<file path="src/rtl/add_stream_pkg.sv">
// Shared types, sizing helpers and the per-lane add/saturate function for add_stream.
package add_stream_pkg;

    // Widest lane the shared add function supports; lanes are zero-extended to this.
    localparam int unsigned MAX_W  = 64;
    localparam int unsigned MAX_W1 = MAX_W + 1;

    // Default configuration.
    localparam int unsigned DEF_WIDTH = 8;
    localparam int unsigned DEF_DEPTH = 4;

    // Bits needed to hold an occupancy of 0..depth.
    function automatic int unsigned count_width(input int unsigned depth);
        return $clog2(depth + 1);
    endfunction

    localparam int unsigned DEF_CNT_W = $clog2(DEF_DEPTH + 1);

    // One FIFO entry at the default lane width.
    typedef struct packed {
        logic [DEF_WIDTH-1:0] sum;
        logic                 carry;
    } entry_t;

    // Adds two w-bit operands held in MAX_W-bit containers.
    // Returns {carry, sum}; carry sits at bit MAX_W, sum occupies bits [w-1:0].
    function automatic logic [MAX_W:0] lane_add(
        input logic [MAX_W-1:0] x,
        input logic [MAX_W-1:0] y,
        input int unsigned      w,
        input logic             sat_en
    );
        logic [MAX_W:0]   full;
        logic [MAX_W:0]   mask;
        logic             cout;
        logic [MAX_W-1:0] sum;
        full = {1'b0, x} + {1'b0, y};
        mask = (MAX_W1'(1) << w) - MAX_W1'(1);
        // Operands are below 2^w, so the only bit that can land above the mask is bit w.
        cout = |(full & ~mask);
        sum  = MAX_W'(full & mask);
        if (sat_en && cout) begin
            sum = MAX_W'(mask);
        end
        return {cout, sum};
    endfunction

endpackage

</file>
<file path="src/rtl/add_stream_fifo.sv">
// Generic DEPTH x DATA_W synchronous FIFO with ready/valid on both sides.
// DEPTH must be a power of two and >= 2 so the pointers wrap naturally.
module add_stream_fifo
    import add_stream_pkg::*;
#(
    parameter int unsigned DATA_W = 9,
    parameter int unsigned DEPTH  = 4
) (
    input  logic                       clk,
    input  logic                       rst,
    input  logic                       in_valid,
    output logic                       in_ready,
    input  logic [DATA_W-1:0]          in_data,
    output logic                       out_valid,
    input  logic                       out_ready,
    output logic [DATA_W-1:0]          out_data,
    output logic [$clog2(DEPTH+1)-1:0] count
);
    localparam int unsigned PTR_W = $clog2(DEPTH);
    localparam int unsigned CNT_W = count_width(DEPTH);

    logic [PTR_W-1:0]  wr_ptr_q, wr_ptr_d;
    logic [PTR_W-1:0]  rd_ptr_q, rd_ptr_d;
    logic [CNT_W-1:0]  count_q,  count_d;
    logic [DATA_W-1:0] mem_q [DEPTH];
    logic [DATA_W-1:0] mem_d [DEPTH];
    logic              push;
    logic              pop;

    // Handshake flags derive from registered occupancy only; out_ready never reaches in_ready.
    assign in_ready  = (count_q < CNT_W'(DEPTH));
    assign out_valid = (count_q != '0);
    assign out_data  = mem_q[rd_ptr_q];
    assign count     = count_q;
    assign push      = in_valid && in_ready;
    assign pop       = out_valid && out_ready;

    // Next pointer and occupancy state.
    always_comb begin
        wr_ptr_d = wr_ptr_q;
        rd_ptr_d = rd_ptr_q;
        count_d  = count_q;
        if (push) begin
            wr_ptr_d = wr_ptr_q + PTR_W'(1);
        end
        if (pop) begin
            rd_ptr_d = rd_ptr_q + PTR_W'(1);
        end
        case ({push, pop})
            2'b10:   count_d = count_q + CNT_W'(1);
            2'b01:   count_d = count_q - CNT_W'(1);
            default: count_d = count_q;
        endcase
    end

    // Next storage contents: write the incoming entry at the write pointer.
    always_comb begin
        mem_d = mem_q;
        if (push) begin
            mem_d[wr_ptr_q] = in_data;
        end
    end

    // Pointer and occupancy registers; reset flushes all entries.
    always_ff @(posedge clk or posedge rst) begin
        if (rst) begin
            wr_ptr_q <= '0;
            rd_ptr_q <= '0;
            count_q  <= '0;
        end else begin
            wr_ptr_q <= wr_ptr_d;
            rd_ptr_q <= rd_ptr_d;
            count_q  <= count_d;
        end
    end

    // Storage is intentionally not reset.
    always_ff @(posedge clk) begin
        mem_q <= mem_d;
    end

endmodule

</file>
<file path="src/rtl/add_stream.sv">
// Multi-lane registered adder with valid/ready handshakes and an output FIFO.
// Build option: define ADD_STREAM_SAT_EN to saturate overflowing lanes to all-ones
// (carry still reports 1); otherwise lane sums wrap modulo 2^WIDTH.
// WIDTH must not exceed add_stream_pkg::MAX_W.
module add_stream
    import add_stream_pkg::*;
#(
    parameter int unsigned WIDTH = 8,
    parameter int unsigned LANES = 1,
    parameter int unsigned DEPTH = 4
) (
    input  logic                       clk,
    input  logic                       rst,
    input  logic                       in_valid,
    output logic                       in_ready,
    input  logic [LANES*WIDTH-1:0]     a,
    input  logic [LANES*WIDTH-1:0]     b,
    output logic                       out_valid,
    input  logic                       out_ready,
    output logic [LANES*WIDTH-1:0]     c,
    output logic [LANES-1:0]           carry,
    output logic [$clog2(DEPTH+1)-1:0] count
);
`ifdef ADD_STREAM_SAT_EN
    localparam logic SAT_EN = 1'b1;
`else
    localparam logic SAT_EN = 1'b0;
`endif

    localparam int unsigned SUM_W  = LANES * WIDTH;
    localparam int unsigned DATA_W = SUM_W + LANES;

    logic [SUM_W-1:0]  lane_sum;
    logic [LANES-1:0]  lane_carry;
    logic [DATA_W-1:0] fifo_out;

    // Independent lane adders; no carry passes between lanes.
    for (genvar k = 0; k < int'(LANES); k++) begin : g_lane
        logic [MAX_W:0] res;
        logic           unused_res;

        // Per-lane add with optional saturation.
        always_comb begin
            res = lane_add(MAX_W'(a[k*WIDTH +: WIDTH]), MAX_W'(b[k*WIDTH +: WIDTH]),
                           WIDTH, SAT_EN);
        end

        assign lane_sum[k*WIDTH +: WIDTH] = res[WIDTH-1:0];
        assign lane_carry[k]              = res[MAX_W];
        assign unused_res                 = ^res;
    end

    add_stream_fifo #(
        .DATA_W (DATA_W),
        .DEPTH  (DEPTH)
    ) u_fifo (
        .clk       (clk),
        .rst       (rst),
        .in_valid  (in_valid),
        .in_ready  (in_ready),
        .in_data   ({lane_carry, lane_sum}),
        .out_valid (out_valid),
        .out_ready (out_ready),
        .out_data  (fifo_out),
        .count     (count)
    );

    assign c     = fifo_out[SUM_W-1:0];
    assign carry = fifo_out[DATA_W-1:SUM_W];

endmodule

</file>
<file path="config.mk">
export PLATFORM = ihp-sg13g2
export DESIGN_NAME = add_stream
export DESIGN_NICKNAME = d
export VERILOG_FILES = /design/src/rtl/add_stream_pkg.sv /design/src/rtl/add_stream_fifo.sv /design/src/rtl/add_stream.sv
export SDC_FILE = /design/constraint.sdc
export NUM_CORES = 1
export LEC_CHECK = 0
export BUFFER_PORTS_ARGS = -buffer_cell sg13g2_buf_2
export CORE_MARGIN = 20
export CORE_UTILIZATION = 43
export CTS_CLUSTER_DIAMETER = 100
export CTS_CLUSTER_SIZE = 4
export DETAILED_ROUTE_END_ITERATION = 10
export PLACE_DENSITY_LB_ADDON = 0.08
export SKIP_CTS_REPAIR_TIMING = 1
export SYNTH_ARGS = -nofsm -noshare
export SYNTH_HDL_FRONTEND = slang
export SYNTH_SLANG_ARGS = --single-unit
</file>
<file path="constraint.sdc">
create_clock -name clk -period 2.05 [get_ports clk]
set_clock_uncertainty 0.2 [all_clocks]
set_input_delay 0.615 -clock clk [delete_from_list [all_inputs] [get_ports clk]]
set_output_delay 0.615 -clock clk [all_outputs]
set_load 0.02 [all_outputs]
</file>
==> results.txt, run 1 <==
gr usage total: 5.109%
# setup viols final: 0
CP max stage cell: dfrbpq_1
Placer Congestion: 0.5221
Slew @ Worst Pin: 0.3135 ns
Setup crit start kind: register
CORE AREA: 9208 sq um
unrepaired setup endpoints after global routing: false
Root Buffer: buf_4
Hold Path Origin: u_fifo.mem_q[16]
PwrDens: 675.5 nW/um^2
Die Area: 19,050 sq um
Leak Pwr: 291.6 nW
DP HPWL: 5.312 mm
IO Port Bufs: 33
Die Ht: 138.0 um
dpl ws: -0.06255 ns
Metal2 wire length: 3.408 mm
CTS clk-pin slew, worst paths: 0.05 ns
Psw: 0.8403 mW
TritonCTS buffer count: 9
critical path capture point type: output port
CTS H-tree depth: 3
commonest non-fill, non-tap cells in the layout: dfrbpq_1, tiehi, buf_2
worst r2r path cells: 5
fmax: 519.6 MHz
most common cell after layout, fill and taps aside: dfrbpq_1
CTS tree: built
Vias/cell: 5.580
I/O pin cnt: 34
clock share of power: 10.8%
Final Hold Vio Count: 0
post-route ant nets: 0
Initial Util: 44.87%
1st-iter DRT viols: 32
Setup CP Type: register to output port
register area share after synthesis: 50.99%
Max Cap Violations: 0
internal power: 2.488 mW
Synthesis Warnings: 1
chip width: 138.0 um
Sw Ratio: 25.24%
Avg Inst Size Synth: 20.45 sq um
Tapcells: 0
Pre-Repair DR Iteration Count: 4
RR Startpoint: u_fifo.count[2]
Hold WS: 0.08821 ns
fin nets: 310
total grt overflow: 0
vias in the first global route: 1,771
Layout fillers: 517
total number of vias: 1,635
initial antenna violation count: 0
count of cell types in the netlist: 27
fraction of layout cells with a size suffix above 1: 16.38%
ordered list of cells on the worst path: buf_8 -> mux4_1 -> buf_2
Worst R2R End: u_fifo.mem_q[24]
Util after Layout: 53.52%
pins over their fanout limit: 0
P&R area growth vs syn: 19.28%
max-slew violation count: 0
Bufs and invs on worst path: 2
Final period util: 93.87%
Wirelength per Cell: 23.06 um
post-synthesis instance area: 4131 sq um
Gate power share: 32.2%
largest net degree at the start of global routing: 9
flop2flop setup slack: 0.68 ns
Clock Latency Late Sink: 0.23 ns
DRT Wirelength: 6.757 mm
row cnt: 25
Cells after Synth: 202
Worst Hold End: u_fifo.mem_q[16]
hold path cells: 2
critical path's top delay family: flip-flops
first-pass GRT wire length: 10.72 mm
Final WS setup: 0.1256 ns
Critical Path RT: 1.23 ns
HP Class: register to register
Max Root-Sink Buffers: 2
DRC Markers: 0
Max rail drop VDD: 0.005224 V
Metal4 WL: 140 um
ant diodes: 0
post-route setup TNS: 0 ns
status: finished clean
DR WL Metal3: 3.209 mm
post-synthesis register bit count: 43
CP peak stage delay: 0.38 ns
max-slew headroom at the worst pin: 87.50%
Worst Path Max Fanout: 7
critical path arrival: 1.11 ns
Final Critical Period: 1.924 ns
clk sink count: 43
Flop pwr share: 57.1%
cell usage after synthesis:
master	instances	area [sq um]
a21o_1	2	25.40
a21oi_1	15	136.1
a22oi_1	4	43.39
and2_1	2	18.14
and3_1	3	38.10
buf_1	6	43.55
buf_4	1	14.52
dfrbpq_1	43	2107
inv_1	6	32.66
mux2_1	26	471.7
mux4_1	9	342.9
nand2_1	13	94.35
nand2b_1	2	18.14
nand3_1	4	36.29
nand3b_1	3	38.10
nand4_1	4	43.55
nor2_1	15	108.9
nor2_2	1	10.89
nor2b_1	4	36.29
nor3_1	6	54.43
nor4_2	1	21.77
o21ai_1	9	81.65
or2_1	2	18.14
or3_1	1	12.70
tiehi	1	7.258
xnor2_1	15	217.7
xor2_1	4	58.06
power by group through the flow:
stage	combinational [mW]	sequential (mW)	clock, mW
final	1.07	1.90	0.358
after global routing	1.17	1.94	0.402
after CTS	1.10	1.91	0.372
after detailed placement	1.09	1.92	0
after global placement	1.08	1.92	0
after floorplan	0.797	1.84	0
cells by family after synthesis:
family,Yosys count,share of synthesized area (%)
simple gates,61,13.31
flops,43,50.99
mux,35,19.72
compound gates,30,6.936
xor+xnor,19,6.676
buf+inv,13,2.196
other cells,1,0.1757
final cells by class:
cell class,instances,area [sq um],area share [%]
multi-input cells,145,1927,39.10
clock inverters,5,27.22,0.5523
inverters,6,32.66,0.6627
flip-flops and latches,43,2107,42.75
clock buffers,9,130.6,2.651
repair buffers,49,442.7,8.984
tie cells,36,261.3,5.302
worst max-delay path by stage:
stage	from	to	slack, ns	cells after the start
2_1_floorplan	b[1]	u_fifo.mem_q[16]	0.25	7
5_1_grt	u_fifo.rd_ptr_q[0]	c[0]	0.05	3
4_1_cts	u_fifo.rd_ptr_q[0]	c[3]	0.1	3
6_report	u_fifo.rd_ptr_q[0]	c[0]	0.13	3
3_5_place_dp	b[1]	u_fifo.mem_q[8]	-0.06	8
3_3_place_gp	b[1]	u_fifo.mem_q[8]	-0.03	8
stage by stage:
| step | std cells | power, mW | area [sq um] |
|---|---|---|---|
| floorplan | 237 | 2.638 | 4385 |
| global placement | 279 | 2.999 | 4770 |
| detailed placement | 279 | 3.015 | 4770 |
| CTS | 293 | 3.377 | 4928 |
| global route | 293 | 3.508 | 4928 |
| finish | 293 | 3.329 | 4928 |
routing by layer:
metal,vias up,share of wire [%],track usage (%)
Metal5,-,0,0
Metal4,0,2.1,0
Metal3,25,47,8.682
Metal2,704,50,12.13
Metal1,906,-,-
sequential cells by signal, indices dropped and copies added (netlist names):
register and count:
u_fifo.count 3, u_fifo.wr_ptr_q 2, u_fifo.mem_q 36, u_fifo.rd_ptr_q 2
worst register-to-register path: stages (launching register included):
cell	delay, ns
dfrbpq_1	0.23
nor2b_1	0.17
nand2_1	0.12
nor2_1	0.14
buf_1	0.21
mux2_1	0.19
Note: power is estimated with default switching activity, not from simulation.
==> run 2: changes to the inputs <==
ABC_AREA = 1   (was default)
==> run 2 against run 1 <==
Non-clock buffer count rose by 1; total power fell by 2.6%; setup slack improved by 0.040 ns; utilization rose by 1.2 points; die area fell by 2.7%; synthesized area fell by 3.8%; critical endpoint is now c[2]; cell count rose by 15%; worst hold slack improved by 0.0069 ns; global-route usage rose by 0.23 points.
==> results.txt, run 2 <==
count of cell types in the netlist: 20 (was 27)
Wirelength per Cell: 19.60 um (was 23.06 um)
critical path capture point type: output port (unchanged)
Post-synth top cells: nand2_1, dfrbpq_1, a21oi_1 (was dfrbpq_1, mux2_1, a21oi_1, nor2_1, xnor2_1)
fin nets: 354 (was 310)
top cell type's share of synthesized area: 52.99% (was 50.99%)
Avg Inst Size Synth: 16.16 sq um (was 20.45 sq um)
Layout fillers: 502 (was 517)
# setup viols final: 0 (unchanged)
initial antenna violation count: 0 (unchanged)
CTS tree: built (unchanged)
Placed Cells: 323 (was 279)
post-route ant nets: 0 (unchanged)
largest cells by area after synthesis: dfrbpq_1, a21oi_1, nand2_1, nor2_1, xor2_1 (was dfrbpq_1, mux2_1, mux4_1, xnor2_1, a21oi_1)
CORE AREA: 8666 sq um (was 9208 sq um)
post-route setup TNS: 0 ns (unchanged)
gr usage total: 5.340% (was 5.109%)
final instance area: 4741 sq um (was 4928 sq um)
PwrDens: 684.2 nW/um^2 (was 675.5 nW/um^2)
critical path's top delay family: buffers and inverters (was flip-flops)
chip width: 136.2 um (was 138.0 um)
flop2flop setup slack: 0.58 ns (was 0.68 ns)
Critical Path RT: 1.23 ns (about the same)
largest register by flop count: u_fifo.mem_q (unchanged)
fraction of layout cells with a size suffix above 1: 18.10% (was 16.38%)
first-pass GRT wire length: 10.58 mm (was 10.72 mm)
post-synthesis register bit count: 43 (unchanged)
DRC Markers: 0 (unchanged)
Finished Layout Cells: 337 (was 293)
unrepaired setup endpoints after global routing: false (unchanged)
Setup CP Type: register to output port (unchanged)
max-slew violation count: 0 (unchanged)
CP max stage cell: dfrbpq_1 (unchanged)
HP Class: register to register (unchanged)
IO Port Bufs: 33 (unchanged)
Synthesis Warnings: 1 (unchanged)
DP HPWL: 5.269 mm (was 5.312 mm)
Pre-Repair DR Iteration Count: 4 (unchanged)
Vias/cell: 5.086 (was 5.580)
ant diodes: 0 (unchanged)
Final Critical Period: 1.884 ns (was 1.924 ns)
Clock Latency Late Sink: 0.22 ns (was 0.23 ns)
Worst Path Max Fanout: 7 (unchanged)
I/O pin cnt: 34 (unchanged)
placed inst area: 4583 sq um (was 4770 sq um)
Max Cap Violations: 0 (unchanged)
area leader, netlist: dfrbpq_1 (unchanged)
pins over their fanout limit: 0 (unchanged)
CTS clk-pin slew, worst paths: 0.04 ns (was 0.05 ns)
fmax: 530.7 MHz (was 519.6 MHz)
status: finished clean (unchanged)
Placer Congestion: 0.4753 (was 0.5221)
largest net degree at the start of global routing: 9 (unchanged)
row cnt: 24 (was 25)
total number of vias: 1,714 (was 1,635)
register area share after synthesis: 52.99% (was 50.99%)
Slew @ Worst Pin: 0.3658 ns (was 0.3135 ns)
Max Root-Sink Buffers: 2 (unchanged)
Die Ht: 136.2 um (was 138.0 um)
Tapcells: 0 (unchanged)
DRT Wirelength: 6.605 mm (was 6.757 mm)
Die Area: 18,540 sq um (was 19,050 sq um)
max-slew headroom at the worst pin: 85.41% (was 87.50%)
critical path arrival: 1.07 ns (was 1.11 ns)
Primary FF master, synth: dfrbpq_1 (unchanged)
top-count cell post-synth: nand2_1 (was dfrbpq_1)
Hold WS: 0.09514 ns (was 0.08821 ns)
Root Buffer: buf_4 (unchanged)
Setup crit start kind: register (unchanged)
CTS H-tree depth: 3 (unchanged)
most common cell after layout, fill and taps aside: nand2_1 (was dfrbpq_1)
Final period util: 91.93% (was 93.87%)
max FFs per register: 36 (unchanged)
Initial Util: 45.88% (was 44.87%)
Cells after Synth: 246 (was 202)
post-synthesis instance area: 3975 sq um (was 4131 sq um)
total grt overflow: 0 (unchanged)
Max rail drop VDD: 0.009814 V (was 0.005224 V)
1st-iter DRT viols: 60 (was 32)
Bufs and invs on worst path: 3 (was 2)
TritonCTS buffer count: 9 (unchanged)
Final Hold Vio Count: 0 (unchanged)
CP peak stage delay: 0.21 ns (was 0.38 ns)
P&R area growth vs syn: 19.26% (was 19.28%)
Leak Pwr: 264.9 nW (was 291.6 nW)
vias in the first global route: 1,830 (was 1,771)
clk sink count: 43 (unchanged)
ordered list of cells on the worst path: inv_1 -> buf_1 -> nand2_1 -> a22oi_1 -> buf_2 (was buf_8 -> mux4_1 -> buf_2)
commonest non-fill, non-tap cells in the layout: nand2_1, dfrbpq_1, a21oi_1 (was dfrbpq_1, tiehi, buf_2)
## run 2: metal layers
metal	track usage, %	routed length [um]
Metal2	12.45	3608
Metal3	9.250	2915
Metal4	0	81
Metal5	0	0
## run 2: final timing paths
kind,to,startpoint,cells past startpoint
max,c[2],u_fifo.rd_ptr_q[0],5
min,u_fifo.mem_q[8],u_fifo.mem_q[8],2
max reg2reg,u_fifo.mem_q[2],u_fifo.count[2],8
min reg2reg,u_fifo.mem_q[8],u_fifo.mem_q[8],2
max in group asynchronous,u_fifo.count[1],rst,2
min in group asynchronous,u_fifo.rd_ptr_q[0],rst,2
## run 2: through the flow
stage	utilization [%]	setup WS, ns	power (mW)
floorplan	-	0.2915	2.540
global placement	52.89	0.09961	2.915
detailed placement	52.89	0.08704	2.932
CTS	54.71	0.1263	3.288
global route	54.71	0.03535	3.467
finish	54.71	0.1655	3.244
## run 2: tightest hold or removal path: stages, from the launching register on
cell and delay (ns):
dfrbpq_1 0.18, nand2_1 0.04, nand2_1 0.04
## run 2: cell families after synthesis
kind of cell    count (synthesis)  share of synthesized area (%)
compound gates                 55                          13.00
xor+xnor                       19                          6.938
buf+inv                        20                          3.834
flops                          43                          52.99
mux                             4                          1.826
other cells                     1                         0.1826
simple gates                  104                          21.23
## run 2: layout make-up
type / count / area (sq um) / share of cell area [%]
clock buffer: 9 / 130.6 / 2.755
tie: 36 / 261.3 / 5.511
inverter: 12 / 65.32 / 1.378
timing repair buffer: 50 / 440.9 / 9.300
sequential: 43 / 2107 / 44.43
clock inverter: 5 / 27.22 / 0.5741
multi-input combinational: 182 / 1709 / 36.05
## run 2: where the power goes
group	switching (mW)	internal (mW)
sequential	0.159	1.69
combinational	0.614	0.427
clock	0.183	0.168
==> run 3: changes to the inputs <==
ABC_CLOCK_PERIOD_IN_PS = 2050   (was default)
BUFFER_PORTS_ARGS = default   (was -buffer_cell sg13g2_buf_2)
DONT_BUFFER_PORTS = 1   (was default)
==> run 3 against run 2 <==
Fmax up 1.1%; critical endpoint is now c[1]; total power is 1.9% lower; final area fell by 5.6%; cell count down 8.3%; critical path depth unchanged; count of clock-buffer cells in the layout did not move; routed wire length increased by 1.5%; via count decreased by 0.64%; worst hold slack gained 0.0031 ns.
==> results.txt, run 3 (same netlist as run 2, synthesis figures left out) <==
ant diodes: 0 (unchanged)
post-route ant nets: 0 (unchanged)
CTS tree: built (unchanged)
IO Port Bufs: 0 (was 33)
DP HPWL: 5.181 mm (was 5.269 mm)
initial antenna violation count: 0 (unchanged)
Placer Congestion: 0.4680 (was 0.4753)
# setup viols final: 0 (unchanged)
Final Critical Period: 1.864 ns (was 1.884 ns)
multi-input logic area: 1709 sq um (unchanged)
dpl ws: 0.1665 ns (was 0.08704 ns)
fin nets: 326 (was 354)
critical path capture point type: output port (unchanged)
placed inst area: 4313 sq um (was 4583 sq um)
P&R area growth vs syn: 12.55% (was 19.26%)
max FFs per register: 36 (unchanged)
Max Cap Violations: 0 (unchanged)
Pre-Repair DR Iteration Count: 4 (unchanged)
Critical Path RT: 1.23 ns (about the same)
final instance area: 4474 sq um (was 4741 sq um)
DRT Wirelength: 6.707 mm (was 6.605 mm)
pins over their fanout limit: 0 (unchanged)
total grt overflow: 0 (unchanged)
post-route setup TNS: 0 ns (unchanged)
Worst Path Max Fanout: 7 (unchanged)
fmax: 536.4 MHz (was 530.7 MHz)
largest net degree at the start of global routing: 9 (unchanged)
fraction of layout cells with a size suffix above 1: 11.00% (was 18.10%)
DRC Markers: 0 (unchanged)
Final Hold Vio Count: 0 (unchanged)
I/O pin cnt: 34 (unchanged)
Clock Latency Late Sink: 0.22 ns (about the same)
chip width: 136.2 um (unchanged)
Leak Pwr: 277.8 nW (was 264.9 nW)
clk sink count: 43 (unchanged)
1st-iter DRT viols: 88 (was 60)
vias in the first global route: 1,784 (was 1,830)
Die Ht: 136.2 um (unchanged)
Root Buffer: buf_4 (unchanged)
HP Class: register to register (unchanged)
max-slew headroom at the worst pin: 90.56% (was 85.41%)
first-pass GRT wire length: 10.70 mm (was 10.58 mm)
Max rail drop VDD: 0.003227 V (was 0.009814 V)
Final period util: 90.94% (was 91.93%)
overall power: 3.182 mW (was 3.244 mW)
Max Root-Sink Buffers: 2 (unchanged)
commonest non-fill, non-tap cells in the layout: nand2_1, dfrbpq_1, a21oi_1 (unchanged)
Die Area: 18,540 sq um (unchanged)
Final WS setup: 0.1857 ns (was 0.1655 ns)
Wirelength per Cell: 21.71 um (was 19.60 um)
largest register by flop count: u_fifo.mem_q (unchanged)
max-slew violation count: 0 (unchanged)
Slew @ Worst Pin: 0.2366 ns (was 0.3658 ns)
total number of vias: 1,703 (was 1,714)
register area: 2107 sq um (unchanged)
CTS clk-pin slew, worst paths: 0.05 ns (was 0.04 ns)
gr usage total: 5.363% (was 5.340%)
critical path arrival: 1.05 ns (was 1.07 ns)
most common cell after layout, fill and taps aside: nand2_1 (unchanged)
CTS H-tree depth: 3 (unchanged)
status: finished clean (unchanged)
unrepaired setup endpoints after global routing: false (unchanged)
Vias/cell: 5.511 (was 5.086)
PwrDens: 711.2 nW/um^2 (was 684.2 nW/um^2)
row cnt: 24 (unchanged)
TritonCTS buffer count: 9 (unchanged)
Tapcells: 0 (unchanged)
Setup CP Type: register to output port (unchanged)
CORE AREA: 8666 sq um (unchanged)
Layout fillers: 516 (was 502)
Setup crit start kind: register (unchanged)
Initial Util: 45.88% (unchanged)
==> run 3: final cells by class <==
class                   instances  share of cell area [%]
clock buffers                   9                   2.920
tie cells                      36                   5.839
multi-input cells             182                   38.20
flip-flops and latches         43                   47.08
repair buffers                 22                   3.812
clock inverters                 5                  0.6083
inverters                      12                   1.541
==> run 3: stage by stage <==
stage	utilization (%)	instances	hold WS, ns
after floorplan	-	281	0.07155
after global placement	49.77	295	0.08775
after detailed placement	49.77	295	0.08519
after CTS	51.59	309	0.1010
after global routing	51.63	309	0.1114
final	51.63	309	0.09822
==> run 3: final timing paths <==
path,startpoint,slack (ns),to,depth (start not counted)
worst max-delay path,u_fifo.rd_ptr_q[1],0.19,c[1],5
worst min-delay path,u_fifo.mem_q[35],0.1,u_fifo.mem_q[35],2
worst max register to register,u_fifo.count[2],0.43,u_fifo.mem_q[0],7
worst min register to register,u_fifo.mem_q[35],0.1,u_fifo.mem_q[35],2
max in group asynchronous,rst,1.15,u_fifo.count[1],1
min in group asynchronous,rst,0.47,u_fifo.rd_ptr_q[1],1
==> run 3: routing by layer <==
layer / up-vias / global-route usage (%) / wire length, um
Metal5: - / 0 / 0
Metal4: 0 / 0 / 35
Metal3: 7 / 8.641 / 2870
Metal2: 764 / 13.36 / 3802
Metal1: 932 / - / -
==> run 3: where the power goes <==
part / switching (mW) / internal [mW]
Clock: 0.194 / 0.169
Combinational: 0.579 / 0.361
Sequential: 0.187 / 1.69
==> run 3: worst max-delay path: stages, from the launching register on <==
cell and delay, ns:
dfrbpq_1 0.27, inv_2 0.12, buf_1 0.13, a21oi_1 0.10, a22oi_1 0.09, buf_2 0.11
